File: config.mk
export PLATFORM = asap7
export DESIGN_NAME = reversi_move_engine_flat
export DESIGN_NICKNAME = d
export VERILOG_FILES = /design/src/rtl/reversi_move_engine_if.sv /design/src/rtl/reversi_move_engine.sv /design/src/flat_wrapper.sv
export SDC_FILE = /design/constraint.sdc
export NUM_CORES = 1
export LEC_CHECK = 0
export BUFFER_PORTS_ARGS = -buffer_cell BUFx4_ASAP7_75t_R
export CELL_PAD_IN_SITES_DETAIL_PLACEMENT = 1
export CELL_PAD_IN_SITES_GLOBAL_PLACEMENT = 1
export CORE_AREA = 1 1 23.8 24
export CORNER = BC
export CTS_CLUSTER_DIAMETER = 10
export CTS_CLUSTER_SIZE = 28
export DETAILED_ROUTE_END_ITERATION = 10
export DIE_AREA = 0 0 24.8 25
export HOLD_SLACK_MARGIN = 3.0
export MAX_ROUTING_LAYER = M5
export PLACE_DENSITY_LB_ADDON = 0.1
export SETUP_SLACK_MARGIN = 20.0
export SLEW_MARGIN = 30
export SYNTH_ARGS = -nofsm -noshare
export SYNTH_HDL_FRONTEND = slang
export SYNTH_SLANG_ARGS = --single-unit
export TNS_END_PERCENT = 1
File: constraint.sdc
# times in ps, capacitances in fF
create_clock -name clk -period 840 [get_ports clk]
set_clock_uncertainty 15 [all_clocks]
set_input_delay 84 -clock clk [delete_from_list [all_inputs] [get_ports clk]]
set_output_delay 84 -clock clk [all_outputs]
set_load 1 [all_outputs]
File: src/rtl/reversi_move_engine_if.sv
// Request/response bundle for reversi_move_engine. The flip-stream signals exist
// only when REVERSI_FLIP_APPLY_EN is defined.
interface reversi_move_engine_if #(
  parameter int BOARD_N = 8,
  parameter int COORD_W = 3
);
  localparam int CELLS = BOARD_N * BOARD_N;
  localparam int CNT_W = $clog2(CELLS) + 1;

  logic                 start;
  logic [1:0]           colour;
  logic [COORD_W-1:0]   x;
  logic [COORD_W-1:0]   y;
  logic [2*CELLS-1:0]   board_in;
  logic                 busy;
  logic                 done;
  logic                 valid_move;
  logic [CELLS-1:0]     flip_mask;
  logic [CNT_W-1:0]     flip_count;
`ifdef REVERSI_FLIP_APPLY_EN
  logic [2*CELLS-1:0]   board_out;
  logic [COORD_W-1:0]   flip_x;
  logic [COORD_W-1:0]   flip_y;
  logic                 flip_valid;
  logic                 flip_ready;

  modport master (output start, colour, x, y, board_in, flip_ready,
                  input  busy, done, valid_move, flip_mask, flip_count,
                         board_out, flip_x, flip_y, flip_valid);
  modport slave  (input  start, colour, x, y, board_in, flip_ready,
                  output busy, done, valid_move, flip_mask, flip_count,
                         board_out, flip_x, flip_y, flip_valid);
`else
  modport master (output start, colour, x, y, board_in,
                  input  busy, done, valid_move, flip_mask, flip_count);
  modport slave  (input  start, colour, x, y, board_in,
                  output busy, done, valid_move, flip_mask, flip_count);
`endif
endinterface

File: src/rtl/reversi_move_engine.sv
// Reversi move legality / flip-mask engine, one board cell examined per cycle.
// Optional board update and flipped-cell stream: define REVERSI_FLIP_APPLY_EN.
module reversi_move_engine #(
  parameter int BOARD_N = 8,
  parameter int COORD_W = 3
) (
  input logic                  clk,
  input logic                  resetn,
  reversi_move_engine_if.slave bus
);
  localparam int CELLS = BOARD_N * BOARD_N;
  localparam int IDX_W = $clog2(CELLS);
  localparam int CNT_W = IDX_W + 1;
  localparam int PW    = COORD_W + 2;

  typedef logic signed [PW-1:0] pos_t;
  localparam pos_t BN = pos_t'(BOARD_N);

`ifdef REVERSI_FLIP_APPLY_EN
  typedef enum logic [2:0] {IDLE, CHECK, SCAN, COMMIT, APPLY, DONE} state_t;
`else
  typedef enum logic [2:0] {IDLE, CHECK, SCAN, COMMIT, DONE} state_t;
`endif

  state_t               state_q, state_d;
  logic [1:0]           colour_q, colour_d;
  logic [COORD_W-1:0]   x_q, x_d, y_q, y_d;
  logic [2*CELLS-1:0]   board_q, board_d;
  logic [2:0]           dir_q, dir_d;
  pos_t                 px_q, px_d, py_q, py_d;
  logic [CELLS-1:0]     pending_q, pending_d;
  logic [CELLS-1:0]     flip_mask_q, mask_d;
  logic [CNT_W-1:0]     flip_count_q, count_d;
  logic                 valid_q, valid_d;

  function automatic logic [CNT_W-1:0] popcount(input logic [CELLS-1:0] v);
    logic [CNT_W-1:0] c;
    c = '0;
    for (int i = 0; i < CELLS; i++) c = c + CNT_W'(v[i]);
    return c;
  endfunction

  // Unit step for the current direction, N first, clockwise.
  logic signed [1:0] dx, dy;
  always_comb begin
    dx = 2'sd0;
    dy = 2'sd0;
    case (dir_q)
      3'd0: begin dx =  2'sd0; dy = -2'sd1; end
      3'd1: begin dx =  2'sd1; dy = -2'sd1; end
      3'd2: begin dx =  2'sd1; dy =  2'sd0; end
      3'd3: begin dx =  2'sd1; dy =  2'sd1; end
      3'd4: begin dx =  2'sd0; dy =  2'sd1; end
      3'd5: begin dx = -2'sd1; dy =  2'sd1; end
      3'd6: begin dx = -2'sd1; dy =  2'sd0; end
      default: begin dx = -2'sd1; dy = -2'sd1; end
    endcase
  end

  pos_t             nx, ny, tx, ty;
  logic             n_in, t_in, is_own, is_opp, t_occ, colour_ok;
  logic [IDX_W-1:0] nidx, tidx;
  logic [1:0]       ncell, tcell;
  logic [CELLS-1:0] nbit;

  assign nx    = px_q + pos_t'(dx);
  assign ny    = py_q + pos_t'(dy);
  assign n_in  = !nx[PW-1] && !ny[PW-1] && (nx < BN) && (ny < BN);
  assign nidx  = IDX_W'(ny[COORD_W-1:0]) * IDX_W'(BOARD_N) + IDX_W'(nx[COORD_W-1:0]);
  // Guard the select so an off-board step never reads beyond board_q.
  assign ncell = n_in ? board_q[{nidx, 1'b0} +: 2] : 2'b00;
  assign nbit  = {{(CELLS-1){1'b0}}, 1'b1} << nidx;
  assign is_own = n_in && (ncell == colour_q);
  assign is_opp = n_in && (ncell == (colour_q ^ 2'b11));

  assign tx        = pos_t'(x_q);
  assign ty        = pos_t'(y_q);
  assign t_in      = (tx < BN) && (ty < BN);
  assign tidx      = IDX_W'(y_q) * IDX_W'(BOARD_N) + IDX_W'(x_q);
  assign tcell     = t_in ? board_q[{tidx, 1'b0} +: 2] : 2'b00;
  assign t_occ     = (tcell == 2'b01) || (tcell == 2'b10);
  assign colour_ok = (colour_q == 2'b01) || (colour_q == 2'b10);

`ifdef REVERSI_FLIP_APPLY_EN
  logic [CELLS-1:0]   remain_q, remain_d, lo_bit, t_bit;
  logic               sent_q, sent_d;
  logic [2*CELLS-1:0] board_out_q, board_out_d, applied;
  logic [COORD_W-1:0] lo_x, lo_y;

  assign t_bit = {{(CELLS-1){1'b0}}, 1'b1} << tidx;

  // Lowest pending flipped cell, so the stream runs in ascending index order.
  always_comb begin
    lo_bit = '0;
    lo_x   = '0;
    lo_y   = '0;
    for (int i = CELLS - 1; i >= 0; i--) begin
      if (remain_q[i]) begin
        lo_bit    = '0;
        lo_bit[i] = 1'b1;
        lo_x      = COORD_W'(i % BOARD_N);
        lo_y      = COORD_W'(i / BOARD_N);
      end
    end
  end

  always_comb begin
    applied = board_q;
    for (int i = 0; i < CELLS; i++)
      if (flip_mask_q[i] || t_bit[i]) applied[2*i +: 2] = colour_q;
  end

  assign bus.flip_valid = (state_q == APPLY);
  assign bus.flip_x     = (state_q != APPLY) ? '0 : (sent_q ? lo_x : x_q);
  assign bus.flip_y     = (state_q != APPLY) ? '0 : (sent_q ? lo_y : y_q);
  assign bus.board_out  = board_out_q;
`endif

  always_comb begin
    // NOTE: every signal assigned here gets a default first, so no path infers a latch.
    state_d   = state_q;
    colour_d  = colour_q;
    x_d       = x_q;
    y_d       = y_q;
    board_d   = board_q;
    dir_d     = dir_q;
    px_d      = px_q;
    py_d      = py_q;
    pending_d = pending_q;
    mask_d    = flip_mask_q;
    count_d   = flip_count_q;
    valid_d   = valid_q;
`ifdef REVERSI_FLIP_APPLY_EN
    remain_d    = remain_q;
    sent_d      = sent_q;
    board_out_d = board_out_q;
`endif
    case (state_q)
      IDLE: if (bus.start) begin
        colour_d = bus.colour;
        x_d      = bus.x;
        y_d      = bus.y;
        board_d  = bus.board_in;
        mask_d   = '0;
        count_d  = '0;
        valid_d  = 1'b0;
        state_d  = CHECK;
      end
      CHECK: if (!t_in || t_occ || !colour_ok) begin
`ifdef REVERSI_FLIP_APPLY_EN
        board_out_d = board_q;
`endif
        state_d = DONE;
      end else begin
        dir_d     = '0;
        px_d      = tx;
        py_d      = ty;
        pending_d = '0;
        state_d   = SCAN;
      end
      SCAN: if (is_opp) begin
        pending_d = pending_q | nbit;
        px_d      = nx;
        py_d      = ny;
      end else begin
        // A ray only counts when it closes on the mover's own colour.
        if (is_own) mask_d = flip_mask_q | pending_q;
        pending_d = '0;
        px_d      = tx;
        py_d      = ty;
        dir_d     = dir_q + 3'd1;
        if (dir_q == 3'd7) state_d = COMMIT;
      end
      COMMIT: begin
        count_d = popcount(flip_mask_q);
        valid_d = |flip_mask_q;
`ifdef REVERSI_FLIP_APPLY_EN
        remain_d = flip_mask_q;
        sent_d   = 1'b0;
        if (|flip_mask_q) begin
          state_d = APPLY;
        end else begin
          board_out_d = board_q;
          state_d     = DONE;
        end
`else
        state_d = DONE;
`endif
      end
`ifdef REVERSI_FLIP_APPLY_EN
      APPLY: if (bus.flip_ready) begin
        if (!sent_q) sent_d = 1'b1;
        else         remain_d = remain_q & ~lo_bit;
        if (sent_q && ((remain_q & ~lo_bit) == '0)) begin
          board_out_d = applied;
          state_d     = DONE;
        end
      end
`endif
      DONE:    state_d = IDLE;
      default: state_d = IDLE;
    endcase
  end

  always_ff @(posedge clk or posedge resetn) begin
    if (resetn) begin
      state_q      <= IDLE;
      colour_q     <= '0;
      x_q          <= '0;
      y_q          <= '0;
      board_q      <= '0;
      dir_q        <= '0;
      px_q         <= '0;
      py_q         <= '0;
      pending_q    <= '0;
      flip_mask_q  <= '0;
      flip_count_q <= '0;
      valid_q      <= 1'b0;
`ifdef REVERSI_FLIP_APPLY_EN
      remain_q    <= '0;
      sent_q      <= 1'b0;
      board_out_q <= '0;
`endif
    end else begin
      // NOTE: non-blocking updates keep every register sampling pre-edge values.
      state_q      <= state_d;
      colour_q     <= colour_d;
      x_q          <= x_d;
      y_q          <= y_d;
      board_q      <= board_d;
      dir_q        <= dir_d;
      px_q         <= px_d;
      py_q         <= py_d;
      pending_q    <= pending_d;
      flip_mask_q  <= mask_d;
      flip_count_q <= count_d;
      valid_q      <= valid_d;
`ifdef REVERSI_FLIP_APPLY_EN
      remain_q    <= remain_d;
      sent_q      <= sent_d;
      board_out_q <= board_out_d;
`endif
    end
  end

  assign bus.busy       = (state_q != IDLE) && (state_q != DONE);
  assign bus.done       = (state_q == DONE);
  assign bus.valid_move = valid_q;
  assign bus.flip_mask  = flip_mask_q;
  assign bus.flip_count = flip_count_q;
endmodule

File: src/flat_wrapper.sv
// flat-port wrapper written by rule: the top's interface ports become plain ports
module reversi_move_engine_flat 
#(
  parameter int BOARD_N = 8,
  parameter int COORD_W = 3
)
  (clk, resetn, bus_start, bus_colour, bus_x, bus_y, bus_board_in, bus_busy, bus_done, bus_valid_move, bus_flip_mask, bus_flip_count);
  reversi_move_engine_if #(.BOARD_N(BOARD_N), .COORD_W(COORD_W)) bus_i ();
  input logic clk;
  input logic resetn;
  input wire logic [$bits(bus_i.start)-1:0] bus_start;
  input wire logic [$bits(bus_i.colour)-1:0] bus_colour;
  input wire logic [$bits(bus_i.x)-1:0] bus_x;
  input wire logic [$bits(bus_i.y)-1:0] bus_y;
  input wire logic [$bits(bus_i.board_in)-1:0] bus_board_in;
  output wire logic [$bits(bus_i.busy)-1:0] bus_busy;
  output wire logic [$bits(bus_i.done)-1:0] bus_done;
  output wire logic [$bits(bus_i.valid_move)-1:0] bus_valid_move;
  output wire logic [$bits(bus_i.flip_mask)-1:0] bus_flip_mask;
  output wire logic [$bits(bus_i.flip_count)-1:0] bus_flip_count;
  assign bus_i.start = bus_start;
  assign bus_i.colour = bus_colour;
  assign bus_i.x = bus_x;
  assign bus_i.y = bus_y;
  assign bus_i.board_in = bus_board_in;
  assign bus_busy = bus_i.busy;
  assign bus_done = bus_i.done;
  assign bus_valid_move = bus_i.valid_move;
  assign bus_flip_mask = bus_i.flip_mask;
  assign bus_flip_count = bus_i.flip_count;
  reversi_move_engine #(.BOARD_N(BOARD_N), .COORD_W(COORD_W)) u_core (.clk(clk), .resetn(resetn), .bus(bus_i));
endmodule
==> results of run 1 <==
## logic make-up after synthesis
kind of cell,Yosys count,synth area share (%)
AOI/OAI and AO/OA,448,21.3
xor gates and xnor gates,25,1.64
adders and majority gates,62,5.01
buffers and inverters,350,8.25
DFF,284,43.9
other,1,0.0178
and+or+nand+nor,521,19.9
## metrics by stage
step	setup WS (ps)	power, mW	instances
after CTS	133	2.98	2281
after detailed placement	138	2.60	2256
after global placement	150	2.58	2256
after floorplan	182	2.39	1974
final	132	2.99	2286
after global routing	105	3.07	2286
## flip-flops by register name, indices dropped and copies added (netlist names)
name	cells
u_core.pending_q	64
u_core.bus.flip_count	7
u_core.y_q	3
u_core.bus.valid_move	1
u_core.px_q	3
u_core.dir_q	3
u_core.x_q	3
u_core.colour_q	2
u_core.bus.flip_mask	64
u_core.py_q	3
u_core.state_q	3
u_core.board_q	128
## placed cells by master, fill, tap and decap left out, types with 6 or more instances in the layout
cell type,count
OAI22x1,76
OR4x1,8
OR3x1,170
AO221x1,10
AO21x1,23
NAND2x1,151
BUFx4,212
INVx1,227
TIEHIx1,284
FAx1,57
OA211x2,94
BUFx16f,17
NOR2x2,42
AND3x1,21
AND2x2,52
XNOR2x2,18
NOR2x1,34
BUFx3,17
OR2x2,6
OA21x2,213
DFFASRHQNx1,284
BUFx6f,7
AO33x2,8
AND4x1,20
AND5x1,9
XOR2x2,6
## per-layer routing
metal,up-vias,share of wire (%),GRT usage (%)
M4,167,7.7,2.20
M2,10300,35,27.5
M7,-,0,-
M3,998,54,29.2
M5,0,3.2,2.40
M6,0,0,-
M1,6146,-,-
## cells in the mapped netlist
cell,number
AND2x2,52
AND2x4,1
AND3x1,21
AND4x1,20
AND5x1,9
AO21x1,23
AO221x1,10
AO22x1,1
AO31x2,1
AO32x1,4
AO33x2,8
AOI211x1,1
AOI21x1,1
AOI22x1,2
BUFx12f,4
BUFx2,101
BUFx3,9
BUFx4f,1
BUFx6f,6
DFFASRHQNx1,284
FAx1,57
INVx1,228
INVx2,1
MAJx2,5
NAND2x1,153
NAND2x2,1
NOR2x1,36
NOR2x2,40
NOR3x1,1
OA211x2,94
OA21x2,213
OA22x2,3
OA31x2,5
OA33x2,2
OAI21x1,4
OAI22x1,76
OR2x2,7
OR3x1,170
OR4x1,9
OR5x1,1
TIEHIx1,1
XNOR2x1,1
XNOR2x2,18
XOR2x2,6
## critical path, delay by kind of cell (launching register included)
kind / cells / cell delay (ps)
compound gates: 1 / 10
xor+xnor: 2 / 47
fa+ha+maj: 12 / 473
buf+inv: 6 / 92
flops: 1 / 50
## worst max path at each step
stage,slack [ps],from,endpoint
detailed placement,138,u_core.bus.flip_mask[38],u_core.bus.flip_count[4]
finish,132,u_core.bus.flip_mask[38],u_core.bus.flip_count[4]
floorplan,182,u_core.bus.flip_mask[38],u_core.bus.flip_count[4]
CTS,133,u_core.bus.flip_mask[38],u_core.bus.flip_count[4]
global route,105,u_core.bus.flip_mask[38],u_core.bus.flip_count[4]
global placement,150,u_core.bus.flip_mask[36],u_core.bus.flip_count[4]
## power groups by stage
stage               sequential, mW  combinational [mW]  clock [mW]
finish                       0.851                1.76       0.381
global route                 0.860                1.82       0.395
CTS                          0.860                1.74       0.382
detailed placement           0.871                1.73           0
global placement             0.868                1.72           0
floorplan                    0.823                1.56           0
## cell type report
cell class	count	area, um^2	area share, %
Multi-Input combinational cell	1056	118	41.3
Inverter	229	10.1	3.53
Tie cell	284	12.4	4.36
Timing Repair Buffer	240	25.3	8.89
Tap cell	168	4.90	1.72
Clock buffer	19	5.37	1.89
Sequential cell	284	108	37.8
Clock inverter	6	1.37	0.482
==> flow_summary.ini, run 1 <==
[clocking]
htreeDepth = 1
postCtsResizedCells = 0
cts_root_buffer = BUFx8
clockBufferDepth = 3
cts-buffers-inserted = 16
cts.sinks = 284
cts_tree = done
cts_hold_buf = 0
clk_pin_slew_ps = 16
clock_latency_ps = 68
cts_setup_buffers = 0

[die]
die-area_um2 = 620
die_h_um = 25
io_pins = 213
start_util_pct = 47.6
core_area_um2 = 516
row_count = 84
die_w_um = 24.8

[sta]
fmax_mhz = 1410
finalHoldViolations = 0
final.min_clock_period_ps = 708
finalCritPeriodShare_pct = 84.3
rsz0062_at_grt = no
tns_ps = 0
slew_violations = 0
setup_viol = 0
hold_ws_ps = 10.4
relSlewSlack_pct = 22.8
tightest_slew_ps = 247

[power]
p_sw_mw = 1.31
seqPwrFrac_pct = 28.5
power_density_nw_per_um2 = 10500
swShare_pct = 43.8
leakagePower_nw = 149
p_clk_share_pct = 12.7
combPwrFrac_pct = 58.8
p_int_mw = 1.68
max-vdd-ir-drop_uv = 3290

[logic_synthesis]
synthTopCellsByArea = DFFASRHQNx1 44%, OA21x2 8.9%, OR3x1 6.1%, NAND2x1 5.5%, FAx1 4.7%
yosys.area.top_type_share_pct = 43.9
synth-seq-cells = 284
yosysSeqAreaShare_pct = 43.9
synth_warnings = 1
yosys.cell_types.count = 44
syn_area_um2 = 245
synth_cells = 1691
synth.avg_cell_area_um2 = 0.145
yosysTopAreaCell = DFFASRHQNx1

[routing]
routedLengthm2_um = 2300
wl_m4_um = 506
vias = 17600
ant_nets = 0
wl_per_cell_um = 2.89
dr_wl_m3_um = 3590
drc = 0
drt_iter0_markers = 459
finalWirelength_um = 6600
via_per_inst = 7.71
drt_pass1_iterations = 4

[finish]
diodes = 0
syn_to_final_growth_pct = 16.1
fin_area_um2 = 285
fin_util_pct = 55.2
nNetsFinal = 2307
drive_gt1_share_pct = 34.4
nFillCells = 3520

[place]
gp_congestion = 0.623
hpwl_um = 4830
io_buffers = 212
dpl_cell_area_um2 = 277

[critical_path]
endpoint_kind = register
cpMostUsedCell = FAx1
reg2reg_depth = 21
start_kind = register
crit_arrival_ps = 742
r2r_slack_ps = 132
crit_required_ps = 874
crit_slowest_cell = FAx1
critPathMaxStageDelay_ps = 59
timing.rr.end = u_core.bus.flip_count[4]
timing.rr.start = u_core.bus.flip_mask[38]
criticalPathCategory = register to register
worstPathMaxFanout = 3
crit_path_cell_trace = INVx1, FAx1, FAx1, FAx1, FAx1, INVx1, FAx1, INVx1, FAx1, INVx1, FAx1, FAx1, INVx1, FAx1, INVx1, FAx1, MAJx2, MAJx2, XNOR2x2, XNOR2x2, OAI22x1

[global_routing]
grt_use_total_pct = 16.5
grt_pass1_vias = 16800
grt_pass1_wl_um = 9840
grt_overflow_total = 0
grt_max_degree = 114

[status]
status = complete, no violations

[run]
maxCapViolCount = 0

[hold_path]
hold_path.class = primary input to asynchronous set/reset pin
(Power assumes the default switching activity.)
==> run 2, diff against run 1 <==
--- a/config.mk
+++ b/config.mk
@@ -5,15 +5,16 @@
 export SDC_FILE = /design/constraint.sdc
 export NUM_CORES = 1
 export LEC_CHECK = 0
+export ABC_AREA = 1
 export BUFFER_PORTS_ARGS = -buffer_cell BUFx4_ASAP7_75t_R
 export CELL_PAD_IN_SITES_DETAIL_PLACEMENT = 1
 export CELL_PAD_IN_SITES_GLOBAL_PLACEMENT = 1
-export CORE_AREA = 1 1 23.8 24
+export CORE_AREA = 1 1 26.2 26.4
 export CORNER = BC
 export CTS_CLUSTER_DIAMETER = 10
 export CTS_CLUSTER_SIZE = 28
 export DETAILED_ROUTE_END_ITERATION = 10
-export DIE_AREA = 0 0 24.8 25
+export DIE_AREA = 0 0 27.2 27.4
 export HOLD_SLACK_MARGIN = 3.0
 export MAX_ROUTING_LAYER = M5
 export PLACE_DENSITY_LB_ADDON = 0.1
==> constraint.sdc (replaced) <==
# times in ps, capacitances in fF
create_clock -name clk -period 740 [get_ports clk]
set_clock_uncertainty 15 [all_clocks]
set_input_delay 74 -clock clk [delete_from_list [all_inputs] [get_ports clk]]
set_output_delay 74 -clock clk [all_outputs]
set_load 1 [all_outputs]
==> run 2 against run 1 <==
  * Count of clock-buffer cells in the layout grew 1
  * Critical endpoint unchanged
  * Synthesized cell count grew 37%
  * Power grew 36%
  * Die area grew 20%
  * Global-route usage grew 0.71 points
==> flow_summary.ini, run 2 <==
[hold_path]
worstHoldStart = bus_board_in[22]
hold_path.class = primary input to register
hold_path_end = u_core.board_q[22]
holdPathStages = 2

[power]
power_density_nw_per_um2 = 11700
leakagePower_nw = 182
total_power_mw = 4.08
max-vdd-ir-drop_uv = 6340

[sta]
final.min_clock_period_ps = 690
tns_ps = 0
setup_viol = 0
relSlewSlack_pct = 33.1
slew_violations = 0
tightest_slew_ps = 214
rsz0062_at_grt = no
finalCritPeriodShare_pct = 93.2
fmax_mhz = 1450
finalHoldViolations = 0

[routing]
drt_pass1_iterations = 6
via_per_inst = 7.69
drt_iter0_markers = 379
vias = 22700
finalWirelength_um = 8320
drc = 0
wl_per_cell_um = 2.81
ant_nets = 0

[finish]
regMostFlops = u_core.board_q
nNetsFinal = 2908
syn_to_final_growth_pct = 13.6
largest_reg_flops = 128
mostFrequentLayoutCells = 299 x INVx1, 284 x DFFASRHQNx1, 284 x TIEHIx1, 262 x AOI21x1, 245 x AO21x1
drive_gt1_share_pct = 22.0
fin_util_pct = 55.1
final_common_cell = INVx1
diodes = 0

[clocking]
cts_tree = done
cts.sinks = 284
clockBufferDepth = 3
clk_pin_slew_ps = 18
htreeDepth = 1
cts_root_buffer = BUFx8
clock_latency_ps = 71
cts-buffers-inserted = 19

[critical_path]
criticalPathCategory = register to register
start_kind = register
timing.rr.start = u_core.bus.flip_mask[38]
crit_arrival_ps = 726
worstPathMaxFanout = 5
crit_required_ps = 777
r2r_slack_ps = 50
timing.rr.end = u_core.bus.flip_count[4]
endpoint_kind = register
reg2reg_depth = 21

[logic_synthesis]
yosys.area.top_type_share_pct = 35.1
syn_area_um2 = 307
synth.avg_cell_area_um2 = 0.132
synth-simple-area-share_pct = 21.4
synthAdderAreaFrac_pct = 3.79
synthTopCellsByArea = DFFASRHQNx1 35%, AOI21x1 10%, OAI21x1 7.3%, AO21x1 7.0%, INVx1 4.3%
yosysTopAreaCell = DFFASRHQNx1
yosys.cell_types.count = 36
synth-seq-cells = 284
yosysMostFrequentCell = INVx1
synth_cells = 2317
synth_compound_area_share_pct = 29.3
synth_warnings = 1
synth_commonest_cells = 305 x INVx1, 284 x DFFASRHQNx1, 262 x AOI21x1
synth-xor-area-share_pct = 0.732
synthArstFlopShare_pct = 100
synth_comb_area_leader = compound AO/OA/AOI/OAI gates
yosysSeqAreaShare_pct = 35.1
synth-main-ff-cell = DFFASRHQNx1

[global_routing]
grtUsagem4_pct = 2.12
gr-usage-m2_pct = 31.0
grt_pass1_wl_um = 12600
grt_pass1_vias = 21300
grt_max_degree = 98
grt_use_total_pct = 17.3
m3_usage_pct = 28.8
top_usage_layer = M2
grt_overflow_total = 0

[place]
io_buffers = 212
gp_congestion = 0.673
hpwl_um = 5910

[die]
row_count = 93
start_util_pct = 48.5
die_w_um = 27.2
io_pins = 213
core_area_um2 = 632
die_h_um = 27.4
die-area_um2 = 745

[status]
status = complete, no violations

[run]
maxCapViolCount = 0
==> run 2: cell types whose count changed after synthesis, sizes merged, moves of 58 or more <==
cell,previous run,this run
AO21,23,245
BUF,121,194
OR3,170,1
OAI21,4,192
OA21,213,103
AND3,21,90
NAND3,0,66
INV,229,307
NAND2,154,212
AOI21,1,262
OA211,94,1
==> run 2: layout make-up <==
type	count	area, um^2
fillers	4431	284
clock inverters	13	3.00
flip-flops and latches	284	108
clock buffers	20	5.89
tie cells	284	12.4
well taps	233	6.79
inverters	307	13.6
multi-input cells	1531	170
repair buffers	285	29.3
==> run 2: timing repair <==
item,CTS,global route
endpoints found under the setup margin,0,1
hold buffers,1,28
setup buffers,0,0
resized for setup,0,0
endpoints found under the hold margin,1,30
==> run 2: critical path, cell delays in order (launching register included) <==
cell and delay [ps]:
DFFASRHQNx1 40, INVx1 25, FAx1 58, FAx1 65, FAx1 53, FAx1 49, INVx1 16, FAx1 36
INVx1 13, FAx1 37, INVx1 13, FAx1 43, FAx1 36, INVx1 14, FAx1 15, INVx1 19
FAx1 22, OR3x1 27, AO21x1 18, NAND2x1 11, XOR2x2 26, AO32x1 18
==> run 2: cell families after synthesis <==
group,count (synthesis)
buffers and inverters,501
AO/OA/AOI/OAI,838
other,1
AND/OR/NAND/NOR,622
XOR/XNOR,14
flip-flops,284
adder cells (fa/ha/maj),57
==> run 2: stage by stage <==
step                      cells  worst slack [ps]  hold slack (ps)  instance area, um^2
after floorplan            2600               102             25.3                  319
after global placement     2891              49.0             27.0                  336
after detailed placement   2891              40.4             27.2                  336
after CTS                  2925              33.0             3.22                  345
after global routing       2957              22.2             3.04                  348
final                      2957              50.3             6.15                  348
==> run 2: worst max path at each step <==
stage | slack [ps] | startpoint | endpoint | cells after the start
final | 50 | u_core.bus.flip_mask[38] | u_core.bus.flip_count[4] | 21
after global routing | 22 | u_core.bus.flip_mask[38] | u_core.bus.flip_count[4] | 21
after CTS | 33 | u_core.bus.flip_mask[38] | u_core.bus.flip_count[4] | 21
after detailed placement | 40 | u_core.bus.flip_mask[38] | u_core.bus.flip_count[4] | 21
after global placement | 49 | u_core.bus.flip_mask[38] | u_core.bus.flip_count[4] | 21
after floorplan | 102 | u_core.bus.flip_mask[38] | u_core.bus.flip_count[4] | 21
==> run 2: layer usage <==
layer / up-vias / routed length, um
M7: - / 0
M6: 0 / 0
M2: 13100 / 2970
M1: 8080 / -
M4: 166 / 736
M3: 1341 / 4400
M5: 0 / 210
==> run 2: where the power goes <==
group / total [mW] / switching [mW] / leakage, nW / internal [mW]
clock: 0.496 / 0.252 / 7.31 / 0.244
sequential: 0.915 / 0.199 / 30.4 / 0.716
combinational: 2.67 / 1.79 / 144 / 0.882
==> run 3, diff against run 2 <==
--- a/config.mk
+++ b/config.mk
@@ -7,14 +7,14 @@
 export LEC_CHECK = 0
 export ABC_AREA = 1
 export BUFFER_PORTS_ARGS = -buffer_cell BUFx4_ASAP7_75t_R
-export CELL_PAD_IN_SITES_DETAIL_PLACEMENT = 1
-export CELL_PAD_IN_SITES_GLOBAL_PLACEMENT = 1
-export CORE_AREA = 1 1 26.2 26.4
+export CELL_PAD_IN_SITES_DETAIL_PLACEMENT = 0
+export CELL_PAD_IN_SITES_GLOBAL_PLACEMENT = 2
+export CORE_AREA = 1 1 28.5 28.7
 export CORNER = BC
 export CTS_CLUSTER_DIAMETER = 10
 export CTS_CLUSTER_SIZE = 28
 export DETAILED_ROUTE_END_ITERATION = 10
-export DIE_AREA = 0 0 27.2 27.4
+export DIE_AREA = 0 0 29.5 29.7
 export HOLD_SLACK_MARGIN = 3.0
 export MAX_ROUTING_LAYER = M5
 export PLACE_DENSITY_LB_ADDON = 0.1
==> run 3 against run 2 <==
  * Via count about the same
  * Power up 2.8%
  * Critical path depth unchanged
  * Critical path type unchanged
==> flow_summary.ini, run 3 (synthesis gave the netlist of run 2 again) <==
[power]
leakagePower_nw = 186
seqPwrFrac_pct = 21.7
combPwrFrac_pct = 64.4
p_sw_mw = 2.28
p_clk_share_pct = 14.0
power_density_nw_per_um2 = 11900
max-vdd-ir-drop_uv = 7440
p_int_mw = 1.92
swShare_pct = 54.3

[status]
status = complete, no violations

[die]
io_pins = 213
die_w_um = 29.5
die-area_um2 = 876
start_util_pct = 40.6
die_h_um = 29.7
row_count = 102
core_area_um2 = 755

[critical_path]
timing.rr.start = u_core.bus.flip_mask[36]
crit_family = adder cells
crit_required_ps = 779
crit_slowest_cell = FAx1
crit_start = u_core.bus.flip_mask[36]
critPathMaxStageDelay_ps = 64
endpoint_kind = register
worstPathMaxFanout = 5
crit_path_cell_trace = INVx2, FAx1, FAx1, FAx1, FAx1, INVx1, FAx1, INVx1, FAx1, INVx1, FAx1, FAx1, INVx1, FAx1, INVx1, FAx1, OR3x1, AO21x1, NAND2x1, XOR2x2, AO32x1
crit_buf_inv = 6
crit_arrival_ps = 724
start_kind = register
criticalPathCategory = register to register
cpMostUsedCell = FAx1

[hold_path]
hold_path.class = primary input to register
worstHoldStart = bus_x[0]

[finish]
final_common_cell = INVx1
regMostFlops = u_core.board_q
drive_gt1_share_pct = 23.1
mostFrequentLayoutCells = 296 x INVx1, 284 x DFFASRHQNx1, 284 x TIEHIx1, 262 x AOI21x1, 245 x AO21x1
nNetsFinal = 2941
fin_cells = 3017
largest_reg_flops = 128
syn_to_final_growth_pct = 15.3
diodes = 0

[clocking]
cts.sinks = 284
clk_pin_slew_ps = 18
cts-buffers-inserted = 23
clockBufferDepth = 3
cts_tree = done
htreeDepth = 1
cts_root_buffer = BUFx8
clock_latency_ps = 74

[routing]
wl_m4_um = 530
via_per_inst = 7.53
vias = 22700
top_layer_used = M5
dr_wl_m3_um = 4510
drt_iter0_markers = 412
finalWirelength_um = 8570
drt_pass1_iterations = 4
routedLengthm2_um = 3320
wl_per_cell_um = 2.84
ant_nets = 0
drc = 0

[sta]
fmax_mhz = 1460
relSlewSlack_pct = 28.4
slew_violations = 0
setup_viol = 0
finalHoldViolations = 0
final.min_clock_period_ps = 685
tightest_slew_ps = 229
finalCritPeriodShare_pct = 92.5
tns_ps = 0
rsz0062_at_grt = no

[run]
maxCapViolCount = 0

[global_routing]
grt_use_total_pct = 15.2
grt_pass1_wl_um = 12800
grt_pass1_vias = 20900
grt_max_degree = 103
grt_overflow_total = 0

[place]
dp.cells = 2917
gp_congestion = 0.659
io_buffers = 212
hpwl_um = 6010
[run 3: what timing repair did]
item,4_1_cts,5_1_grt
hold buffers,53,2
endpoints found under the hold margin,58,2
setup endpoints to repair,0,3
gates resized for setup,0,3
setup buffers,0,1
[run 3: worst reg2reg max path: cells and delay by family, from the launching register on]
kind,cells,stage delay [ps]
compound gates,2,36
xor+xnor,1,27
fa+ha+maj,10,415
buf+inv,6,91
flops,1,43
simple gates,2,38
[run 3: layout make-up]
| cell class | count | area [um^2] |
|---|---|---|
| tap | 256 | 7.46 |
| clock inverter | 14 | 3.32 |
| multi-input combinational | 1531 | 170 |
| sequential | 284 | 108 |
| inverter | 307 | 13.6 |
| tie | 284 | 12.4 |
| clock buffer | 27 | 7.55 |
| timing repair buffer | 314 | 31.9 |
| fill | 4004 | 402 |
[run 3: metrics by stage]
stage	power (mW)	worst slack (ps)	utilization [%]	area, um^2	hold slack (ps)
final	4.19	55.3	46.8	354	10.0
after global routing	4.34	22.9	46.8	354	6.43
after CTS	4.18	30.9	46.6	352	4.53
after detailed placement	3.59	40.8	44.7	338	27.4
after global placement	3.58	48.2	44.6	337	26.9
after floorplan	3.29	102	-	319	25.3
[run 3: metal layers]
layer | up-vias | global-route usage, %
M4 | 167 | 1.64
M6 | 0 | -
M7 | - | -
M2 | 13300 | 27.5
M5 | 0 | 1.90
M3 | 1130 | 25.6
M1 | 8154 | -
[run 3: worst paths after layout]
check                                                 to  slack, ps  cells past startpoint
worst max-delay path            u_core.bus.flip_count[4]         55                     21
worst min-delay path                       u_core.x_q[0]         10                      3
worst max register to register  u_core.bus.flip_count[4]         55                     21
worst min register to register       u_core.pending_q[1]         28                      1
max in group asynchronous            u_core.board_q[120]        571                      5
min in group asynchronous              u_core.board_q[1]         12                      3
[run 3: power groups by stage]
stage | registers [mW] | clock network [mW] | logic (mW)
final | 0.908 | 0.585 | 2.70
after CTS | 0.910 | 0.590 | 2.68
after floorplan | 0.880 | 0 | 2.41
after detailed placement | 0.920 | 0 | 2.67
after global routing | 0.920 | 0.609 | 2.81
after global placement | 0.919 | 0 | 2.66
